## src/rtl/bcd_to_xs3_serial.sv

```systemverilog
// Serial BCD -> Excess-3 converter, LSB first, 4-bit frames, Mealy adder of 0011.
// Define BCD2XS3_REG_OUT_EN to register Z/Last/Err (one cycle later, cleared on reset).
module bcd_to_xs3_serial #(
    parameter bit CHECK_INVALID = 1'b1
) (
    input  logic Clk,
    input  logic Rst,
    input  logic X,
    output logic Z,
    output logic Last,
    output logic Err
);

    // State name = bit position within the digit plus the running carry.
    typedef enum logic [2:0] {
        S0   = 3'd0,
        S1C0 = 3'd1,
        S1C1 = 3'd2,
        S2C0 = 3'd3,
        S2C1 = 3'd4,
        S3C0 = 3'd5,
        S3C1 = 3'd6
    } state_e;

    state_e state_q, state_d;
    logic   hi_q, hi_d;
    logic   z_c, last_c, err_c;

    always_ff @(posedge Clk) begin
        if (Rst) begin
            state_q <= S0;
            hi_q    <= 1'b0;
        end else begin
            state_q <= state_d;
            hi_q    <= hi_d;
        end
    end

    always_comb begin
        state_d = S0;
        hi_d    = hi_q;
        z_c     = ~X;
        last_c  = 1'b0;
        err_c   = 1'b0;
        unique case (state_q)
            S0: begin
                z_c     = ~X;
                hi_d    = 1'b0;
                state_d = X ? S1C1 : S1C0;
            end
            S1C0: begin
                z_c     = ~X;
                hi_d    = X;
                state_d = X ? S2C1 : S2C0;
            end
            S1C1: begin
                z_c     = X;
                hi_d    = X;
                state_d = S2C1;
            end
            S2C0: begin
                z_c     = X;
                hi_d    = hi_q | X;
                state_d = S3C0;
            end
            S2C1: begin
                z_c     = ~X;
                hi_d    = hi_q | X;
                state_d = X ? S3C1 : S3C0;
            end
            S3C0: begin
                z_c     = X;
                last_c  = 1'b1;
                err_c   = CHECK_INVALID & X & hi_q;
                state_d = S0;
            end
            S3C1: begin
                z_c     = ~X;
                last_c  = 1'b1;
                err_c   = CHECK_INVALID & X & hi_q;
                state_d = S0;
            end
            default: begin
                state_d = S0;
            end
        endcase
        // During reset the digit restarts: bit-0 Mealy value, no flags.
        if (Rst) begin
            state_d = S0;
            hi_d    = 1'b0;
            z_c     = ~X;
            last_c  = 1'b0;
            err_c   = 1'b0;
        end
    end

`ifdef BCD2XS3_REG_OUT_EN
    logic z_q, last_q, err_q;

    always_ff @(posedge Clk) begin
        if (Rst) begin
            z_q    <= 1'b0;
            last_q <= 1'b0;
            err_q  <= 1'b0;
        end else begin
            z_q    <= z_c;
            last_q <= last_c;
            err_q  <= err_c;
        end
    end

    assign Z    = z_q;
    assign Last = last_q;
    assign Err  = err_q;
`else
    assign Z    = z_c;
    assign Last = last_c;
    assign Err  = err_c;
`endif

endmodule

```

## config.mk

```make
export PLATFORM = ihp-sg13g2
export DESIGN_NAME = bcd_to_xs3_serial
export DESIGN_NICKNAME = d
export VERILOG_FILES = /design/src/rtl/bcd_to_xs3_serial.sv
export SDC_FILE = /design/constraint.sdc
export NUM_CORES = 1
export LEC_CHECK = 0
export BUFFER_PORTS_ARGS = -buffer_cell sg13g2_buf_2
export CORE_AREA = 20 20 83 86
export DETAILED_ROUTE_END_ITERATION = 8
export DIE_AREA = 0 0 103 106
export PLACE_DENSITY = 0.3
export SLEW_MARGIN = 5
export SYNTH_ARGS = -nofsm -noshare
export SYNTH_HDL_FRONTEND = slang
export SYNTH_SLANG_ARGS = --single-unit
```

## constraint.sdc

```tcl
create_clock -name Clk -period 0.8 [get_ports Clk]
set_input_delay 0.08 -clock Clk [delete_from_list [all_inputs] [get_ports Clk]]
set_output_delay 0.08 -clock Clk [all_outputs]
set_load 0.05 [all_outputs]
```

==> impl_metrics.ini, run 1 <==
[critical_path]
max_stage_delay_ns = 0.19
worstSetupPathDepth = 5
reg2reg_slack_ns = 0.06
crit_arrival_ns = 0.80
cp_cell_sequence = buf_2 -> nand2b_1 -> a21oi_2 -> xnor2_1 -> buf_8
worstPathMaxFanout = 3
r2r_cells = 5
worst_path_dominant_cell_family = buffers and inverters
worst_setup_path_start_kind = flop
critPathKind = flop to primary output
cp_num_buf_inv = 2
required_ns = 0.72
worst_setup_path_end_kind = primary output
cp_slowest_cell = dfrbpq_2

[floorplan]
design.die.area_mm2 = 0.0109
die_h_um = 106
ios = 6
coreArea_mm2 = 0.00377
row_count = 16
nWellTaps = 0
start_util_pct = 15.2
die_w_um = 103

[sta]
fin_ws_ns = -0.0808
setup_viol = 3
max_freq_mhz = 1140
clock_skew_ns = 0.00454
slew_violations = 0
rsz0062_at_grt = yes
holdWs_ns = 0.161
tightestPinTransition_ns = 0.116
min_period_over_period_pct = 110
maxSlewHeadroom_pct = 95.4
finalHoldViolations = 0
min_period_ns = 0.881
drv_fanout = 0

[layout]
synthToLayoutAreaGrowth_pct = 24.3
fin_util_pct = 18.9
final_common_cell = buf_2
final_cell_mix = buf_2, buf_1, tiehi, buf_8
n_fill_cell = 287
layout.nets = 54
instances_no_fill = 50
diodes = 0
fin_area_um2 = 715
drive_gt1_share_pct = 42.0

[detailed_routing]
drt-vias-per-instance = 4.88
first_pass_iters = 2
antenna_left = 0
vias = 244
drt-initial-drc-count = 11
drcViolationCount = 0
wl_per_cell_um = 20.2
wirelength_um = 1010

[global_routing]
antenna_found_initial = 0
grt_pass1_vias = 270
grt_overflow_total = 0
grt_usage_pct = 1.51
grt_pass1_wl_um = 1630
grt_start_max_net_pins = 9

[clock_network]
h-tree-depth = 1
cts_buffer_depth = 2
cts_sinks = 4
clock_tree.root_cell = buf_2
cts_made_buffers = 3
cts.clk_slew.worst_paths_ns = 0.03
cts_tree = done
clk_latency_ns = 0.14

[placed_design]
io_buffer_count = 5
dp_cells = 44
dpl.hpwl_um = 786
postPlaceCellArea_um2 = 597
place.gp.congestion = 0.487

[power]
p_per_area_mw_per_mm2 = 851
finalPower_uw = 608
leakagePower_uw = 0.193
vdd_drop_max_mv = 2.90

[run_status]
violations = setup timing
status = finished, violations left

[yosys]
ys_ff_latch = 4
yosysWarnings = 1
syn_area_um2 = 575
ys_seq_area_share_pct = 34.1
ys_types = 23
syn_avg_cell_area_um2 = 17.4
synthCells = 33

[flow_run]
maxCapViolCount = 0

[worst_hold_path]
whs_path_depth = 3
hp-class = input port to flop
state kept, by name, summed over array words and instances (netlist names):
signal   count
hi_q         1
state_q      3
final timing paths:
| path | from | endpoint |
|---|---|---|
| worst max-delay path | state_q[1] | Z |
| worst min-delay path | X | hi_q |
| worst max register to register | state_q[1] | hi_q |
| worst min register to register | hi_q | hi_q |
area by class of cell:
type	count	area (um^2)	area share, %
multi-input cells	24	272	38.1
repair buffers	13	171	23.9
tie cells	4	29.0	4.06
clock buffers	4	34.5	4.82
flip-flops and latches	4	201	28.2
inverters	1	7.26	1.02
logic make-up after synthesis:
kind of cell | synth area share, %
xor gates and xnor gates | 5.05
buffers and inverters | 17.4
other | 1.26
and+or+nand+nor | 29.3
muxes | 3.15
AOI/OAI and AO/OA | 9.78
DFF | 34.1
synth_stat cells (all sizes together):
library cell  number  area, um^2
inv                1        7.26
and3               1        12.7
buf                3        92.5
and2               1        9.07
or2                1        9.07
tiehi              1        7.26
nor2b              2        18.1
nor4               1        10.9
xnor2              2        29.0
nand3b             1        12.7
nor3               2        32.7
o21ai              1        9.07
mux2               1        18.1
nor2               1        7.26
nand3              1        9.07
dfrbpq             4         196
a21oi              3        32.7
a221oi             1        14.5
nand2b             3        27.2
nand2              1        7.26
or3                1        12.7
metrics by stage:
stage / setup TNS [ns] / worst slack (ns)
final: -0.213 / -0.0808
after global routing: -0.399 / -0.143
after CTS: -0.249 / -0.101
after detailed placement: -0.0135 / -0.00821
after global placement: -0.00542 / -0.00542
after floorplan: -0.284 / -0.206
report_power, final:
part	switching (uW)	internal [uW]	total, uW
logic	71.0	80.5	152
clock network	56.8	87.2	144
registers	10.6	302	312
repair_timing:
action	CTS	global route
setup buffers	1	2
endpoints found under the setup margin	4	6
pin swaps	6	6
resized for setup	8	6
hold buffers	0	0
per-layer routing:
| metal | vias to the layer above | part of all wire, % | GRT usage [%] | wire length, um |
|---|---|---|---|---|
| Metal1 | 143 | - | - | - |
| Metal2 | 101 | 51 | 3.91 | 511 |
| Metal5 | - | 0 | 0 | 0 |
| Metal3 | 0 | 49 | 2.37 | 498 |
| Metal4 | 0 | 0 | 0 | 0 |
worst min-delay path: cells and delay by family:
kind	cells	cell delay (ns)
buf+inv	1	0.09
simple gates	1	0.05
compound gates	1	0.05
No activity file was read; power rests on OpenSTA's default activity.
==> inputs of run 2 (changes only) <==
--- a/config.mk
+++ b/config.mk
@@ -9,7 +9,6 @@
 export CORE_AREA = 20 20 83 86
 export DETAILED_ROUTE_END_ITERATION = 8
 export DIE_AREA = 0 0 103 106
-export PLACE_DENSITY = 0.3
 export SLEW_MARGIN = 5
 export SYNTH_ARGS = -nofsm -noshare
 export SYNTH_HDL_FRONTEND = slang
==> run 2 against run 1 <==
The run still ends with setup timing unresolved. Core utilization decreased by 1.1 points. Die area unchanged. Largest cell class unchanged. Final area decreased by 5.8%. Routed wire length decreased by 6.6%.
==> impl_metrics.ini, run 2 (synthesis results as in run 1) <==
[detailed_routing]
wl_per_cell_um = 20.1
drcViolationCount = 0
antenna_left = 0
wirelength_um = 943
vias = 247
first_pass_iters = 4
drt-vias-per-instance = 5.26
drt-initial-drc-count = 42

[layout]
largest_register = state_q
largestRegisters = state_q (3), hi_q (1)
final_common_cell = buf_2
fin_util_pct = 17.8
final_cell_mix = buf_2, tiehi, nand2b_1, buf_1, buf_8
largest_reg_flops = 3
drive_gt1_share_pct = 38.3
synthToLayoutAreaGrowth_pct = 17.0
layout.nets = 51
diodes = 0

[sta]
clock_skew_ns = 0.00328
min_period_ns = 0.881
max_freq_mhz = 1130
drv_fanout = 0
maxSlewHeadroom_pct = 95.0
tightestPinTransition_ns = 0.125
slew_violations = 0
tns_ns = -0.175
min_period_over_period_pct = 110
finalHoldViolations = 0
rsz0062_at_grt = yes
setup_viol = 3
fin_ws_ns = -0.0813

[critical_path]
rr_startpoint = state_q[2]
r2r-end = hi_q
cp_cell_sequence = xnor2_1 -> nor3_2 -> and3_2 -> buf_8
worst_setup_path_end_kind = primary output
cp_slowest_cell = dfrbpq_2
critPathCapture = Err
worstPathMaxFanout = 4
required_ns = 0.72
cp_num_buf_inv = 1
reg2reg_slack_ns = 0.05
critPathKind = flop to primary output
worstSetupPathDepth = 4
worst_setup_path_start_kind = flop
r2r_cells = 4
worst_path_dominant_cell_family = simple AND/OR/NAND/NOR gates
crit_arrival_ns = 0.80
critical_path.startpoint = state_q[1]
max_stage_delay_ns = 0.20

[clock_network]
cts_made_buffers = 3
cts_setup_buffers = 0
cts_sinks = 4
clk_latency_ns = 0.14
cts_tree = done
cts_buffer_depth = 2
clock_tree.root_cell = buf_2
cts.clk_slew.worst_paths_ns = 0.04
h-tree-depth = 1

[global_routing]
grt_pass1_vias = 257
antenna_found_initial = 0
grt_usage_pct = 1.47
grt_pass1_wl_um = 1560
grt_overflow_total = 0
grt_start_max_net_pins = 9

[floorplan]
coreArea_mm2 = 0.00377
die_h_um = 106
start_util_pct = 15.2
ios = 6
die_w_um = 103
design.die.area_mm2 = 0.0109
row_count = 16
nWellTaps = 0

[worst_hold_path]
hp-class = input port to flop

[power]
p_comb_share_pct = 23.0
leakagePower_uw = 0.195
p_per_area_mw_per_mm2 = 888
seqPwrFrac_pct = 52.3
p_sw_uw = 141
swShare_pct = 23.6
pwr-share-clk_pct = 24.7
internal-power_uw = 457
vdd_drop_max_mv = 3.65

[placed_design]
io_buffer_count = 5
place.gp.congestion = 0.474
dpl.hpwl_um = 720
post-place-ws_ns = 0.0248

[run_status]
violations = setup timing
status = finished, violations left

[flow_run]
maxCapViolCount = 0
run 2: changes by cell type in the layout (fill, tap and decap cells not counted):
cell,previous run,this run
buf_8,4,3
buf_1,4,3
dfrbpq_2,3,2
dfrbpq_1,1,2
buf_2,9,8
run 2: power groups by stage:
| stage | Clock [uW] | Sequential [uW] | Combinational [uW] |
|---|---|---|---|
| 2_1_floorplan | 0 | 311 | 131 |
| 3_3_place_gp | 0 | 314 | 118 |
| 3_5_place_dp | 0 | 313 | 122 |
| 4_1_cts | 151 | 312 | 137 |
| 5_1_grt | 168 | 315 | 148 |
| 6_report | 148 | 312 | 138 |
run 2: final cells by class:
cell class                      count  area, um^2
Clock buffer                        4        34.5
Tie cell                            4        29.0
Sequential cell                     4         200
Inverter                            1        7.26
Fill cell                         287        3100
Multi-Input combinational cell     24         272
Timing Repair Buffer               10         131
run 2: per-stage QoR:
| stage | area (um^2) | std cells | hold WS [ns] | power [uW] |
|---|---|---|---|---|
| 6_report | 673 | 47 | 0.113 | 598 |
| 5_1_grt | 673 | 47 | 0.121 | 631 |
| 4_1_cts | 671 | 47 | 0.111 | 600 |
| 3_5_place_dp | 590 | 43 | 0.267 | 435 |
| 3_3_place_gp | 590 | 43 | 0.264 | 432 |
| 2_1_floorplan | 599 | 36 | 0.133 | 441 |
run 2: timing repair:
action	CTS	global route
hold buffers	0	0
resized for setup	8	1
pin swaps	3	1
setup endpoints to repair	3	5
run 2: worst min path at each step:
stage / start / endpoint / slack (ns) / cells after the start
floorplan: Rst / hi_q / 0.13 / 1
global placement: Rst / hi_q / 0.26 / 2
detailed placement: Rst / hi_q / 0.27 / 2
CTS: Rst / hi_q / 0.11 / 2
global route: Rst / hi_q / 0.12 / 2
finish: Rst / hi_q / 0.11 / 2
run 2: routing by layer:
metal   vias up  GRT usage, %  wire length [um]
Metal3        2          2.90               529
Metal4        0             0                17
Metal2      108          2.99               396
Metal5        -             0                 0
Metal1      137             -                 -
run 2: worst reg2reg max path: cells and delay by family, from the launching register on:
kind                   cells  stage delay [ns]
AO/OA/AOI/OAI              1             0.08
buffers and inverters      1             0.14
flip-flops                 1             0.21
AND/OR/NAND/NOR            2             0.20
==> inputs of run 3 (changes only) <==
--- a/config.mk
+++ b/config.mk
@@ -5,10 +5,12 @@
 export SDC_FILE = /design/constraint.sdc
 export NUM_CORES = 1
 export LEC_CHECK = 0
+export ABC_AREA = 1
 export BUFFER_PORTS_ARGS = -buffer_cell sg13g2_buf_2
 export CORE_AREA = 20 20 83 86
 export DETAILED_ROUTE_END_ITERATION = 8
 export DIE_AREA = 0 0 103 106
+export RECOVER_POWER = 100
 export SLEW_MARGIN = 5
 export SYNTH_ARGS = -nofsm -noshare
 export SYNTH_HDL_FRONTEND = slang
==> run 3 against run 2 <==
The flow still finishes with violations (setup timing). Clock power is 4% lower. Synthesized cell count is 24% higher. Synthesized area decreased by 9.5%. Combinational power rose by 28%. Clock skew fell by 0.0017 ns. Routed wire length rose by 18%. Via count up 24%. Global-route usage grew 0.28 points. Largest power group unchanged. Highest routed layer unchanged.
==> impl_metrics.ini, run 3 <==
[layout]
layout.nets = 66
fin_util_pct = 19.8
instances_no_fill = 62
largest_register = state_q
largest_reg_flops = 3
diodes = 0
largestRegisters = state_q (3), hi_q (1)
final_cell_mix = nand2_1, buf_1, buf_2
synthToLayoutAreaGrowth_pct = 43.2
drive_gt1_share_pct = 38.7

[critical_path]
worst_setup_path_end_kind = primary output
critPathCapture = Err
worst_setup_path_start_kind = flop
critical_path.startpoint = state_q[1]
cp_cell_sequence = nand2_2 -> nand2_2 -> nand3_1 -> nor3_2 -> buf_8
crit_arrival_ns = 0.85
worstPathMaxFanout = 4
required_ns = 0.72
rr_startpoint = state_q[1]
max_stage_delay_ns = 0.21
worst_path_dominant_cell_family = simple AND/OR/NAND/NOR gates
critPathKind = flop to primary output
reg2reg_slack_ns = 0.01
crit_top_cell = nand2_2
r2r-end = state_q[1]
cp_slowest_cell = dfrbpq_2
cp_num_buf_inv = 1
worstSetupPathDepth = 5
r2r_cells = 5

[sta]
tightestPinTransition_ns = 0.143
slew_violations = 0
finalHoldViolations = 0
min_period_ns = 0.926
max_freq_mhz = 1080
tns_ns = -0.325
fin_ws_ns = -0.126
holdWs_ns = 0.111
clock_skew_ns = 0.00155
drv_fanout = 0
rsz0062_at_grt = yes
setup_viol = 3
maxSlewHeadroom_pct = 94.3
min_period_over_period_pct = 116

[detailed_routing]
drt-vias-per-instance = 4.95
vias = 307
antenna_left = 0
first_pass_iters = 3
wirelength_um = 1120
drt-initial-drc-count = 35
drcViolationCount = 0
wl_per_cell_um = 18.0

[yosys]
syn_area_um2 = 521
ys_seq_area_share_pct = 37.6
yosysWarnings = 1
synth_top_cell_area_share_pct = 37.6
syn_avg_cell_area_um2 = 12.7
ys_types = 15
synth_ff_type = dfrbpq_1
ys_ff_latch = 4
synthTopCellsByCount = nand2_1, nand3_1, dfrbpq_1, inv_2, nand2_2
synth_top_area_cell = dfrbpq_1
synthTopCellsByArea = dfrbpq_1, nand2_1, nand3_1, nand2_2, inv_2
synthCells = 41
synthMostInstantiatedCell = nand2_1

[clock_network]
h-tree-depth = 1
cts.clk_slew.worst_paths_ns = 0.03
cts_sinks = 4
holdBufCountCts = 0
cts_tree = done
cts_buffer_depth = 2
cts_made_buffers = 3
clock_tree.root_cell = buf_2
clk_latency_ns = 0.14

[worst_hold_path]
whs_path_depth = 2
hp-class = input port to flop

[placed_design]
io_buffer_count = 5
dpl.hpwl_um = 786
place.gp.congestion = 0.463
dp_cells = 49

[floorplan]
row_count = 16
nWellTaps = 0
start_util_pct = 13.8
design.die.area_mm2 = 0.0109
die_w_um = 103
die_h_um = 106
ios = 6
coreArea_mm2 = 0.00377

[global_routing]
grt_util_metal2_pct = 5.20
gr-max-usage-layer = Metal2
antenna_found_initial = 0
grt_start_max_net_pins = 7
grt_overflow_total = 0
grt_pass1_vias = 305
grt_usage_pct = 1.75
grt_pass1_wl_um = 1870
use_metal3_pct = 2.27
grt_util_metal4_pct = 0

[power]
vdd_drop_max_mv = 6.22
finalPower_uw = 655
p_per_area_mw_per_mm2 = 878
leakagePower_uw = 0.190

[run_status]
violations = setup timing
status = finished, violations left

[flow_run]
maxCapViolCount = 0
==> run 3: cell families after synthesis <==
group           share of synthesized area [%]
compound gates                           9.76
xor+xnor                                 2.79
buf+inv                                  8.71
flops                                    37.6
other cells                              1.39
simple gates                             39.7
==> run 3: worst register-to-register path, stage delays in order (launching register included) <==
cell and delay, ns:
dfrbpq_2 0.20, nand2_2 0.06, buf_1 0.07, buf_1 0.06, nand3_1 0.14, nor3_1 0.12
==> run 3: worst min path at each step <==
stage	from	end	slack (ns)
2_1_floorplan	X	state_q[0]	0.16
3_3_place_gp	X	state_q[0]	0.26
3_5_place_dp	X	state_q[0]	0.26
4_1_cts	X	state_q[0]	0.11
5_1_grt	X	state_q[0]	0.12
6_report	X	state_q[0]	0.11
==> run 3: final cells by class <==
| type | instances | area [um^2] |
|---|---|---|
| Sequential cell | 4 | 201 |
| Clock buffer | 4 | 34.5 |
| Timing Repair Buffer | 14 | 156 |
| Fill cell | 286 | 3030 |
| Inverter | 7 | 47.2 |
| Tie cell | 4 | 29.0 |
| Multi-Input combinational cell | 29 | 278 |
==> run 3: per-layer routing <==
metal	wire length (um)	share of wire (%)
Metal2	621	56
Metal3	443	40
Metal4	52	4.7
Metal5	0	0
==> run 3: where the power goes <==
part	total [uW]	internal (uW)	switching, uW
clock	142	87.2	54.9
sequential	335	313	22.1
combinational	177	76.4	101
==> run 3: repair_timing <==
action / 4_1_cts / 5_1_grt
setup buffers: 6 / 3
endpoints found under the setup margin: 3 / 4
pin swaps: 0 / 4
gates resized for setup: 7 / 2
gates cloned: 0 / 0
==> run 3: metrics by stage <==
step | setup slack, ns | cell area [um^2]
2_1_floorplan | -0.0286 | 548
3_3_place_gp | 0.0235 | 593
4_1_cts | -0.109 | 720
6_report | -0.126 | 746
5_1_grt | -0.199 | 746
3_5_place_dp | 0.0174 | 593
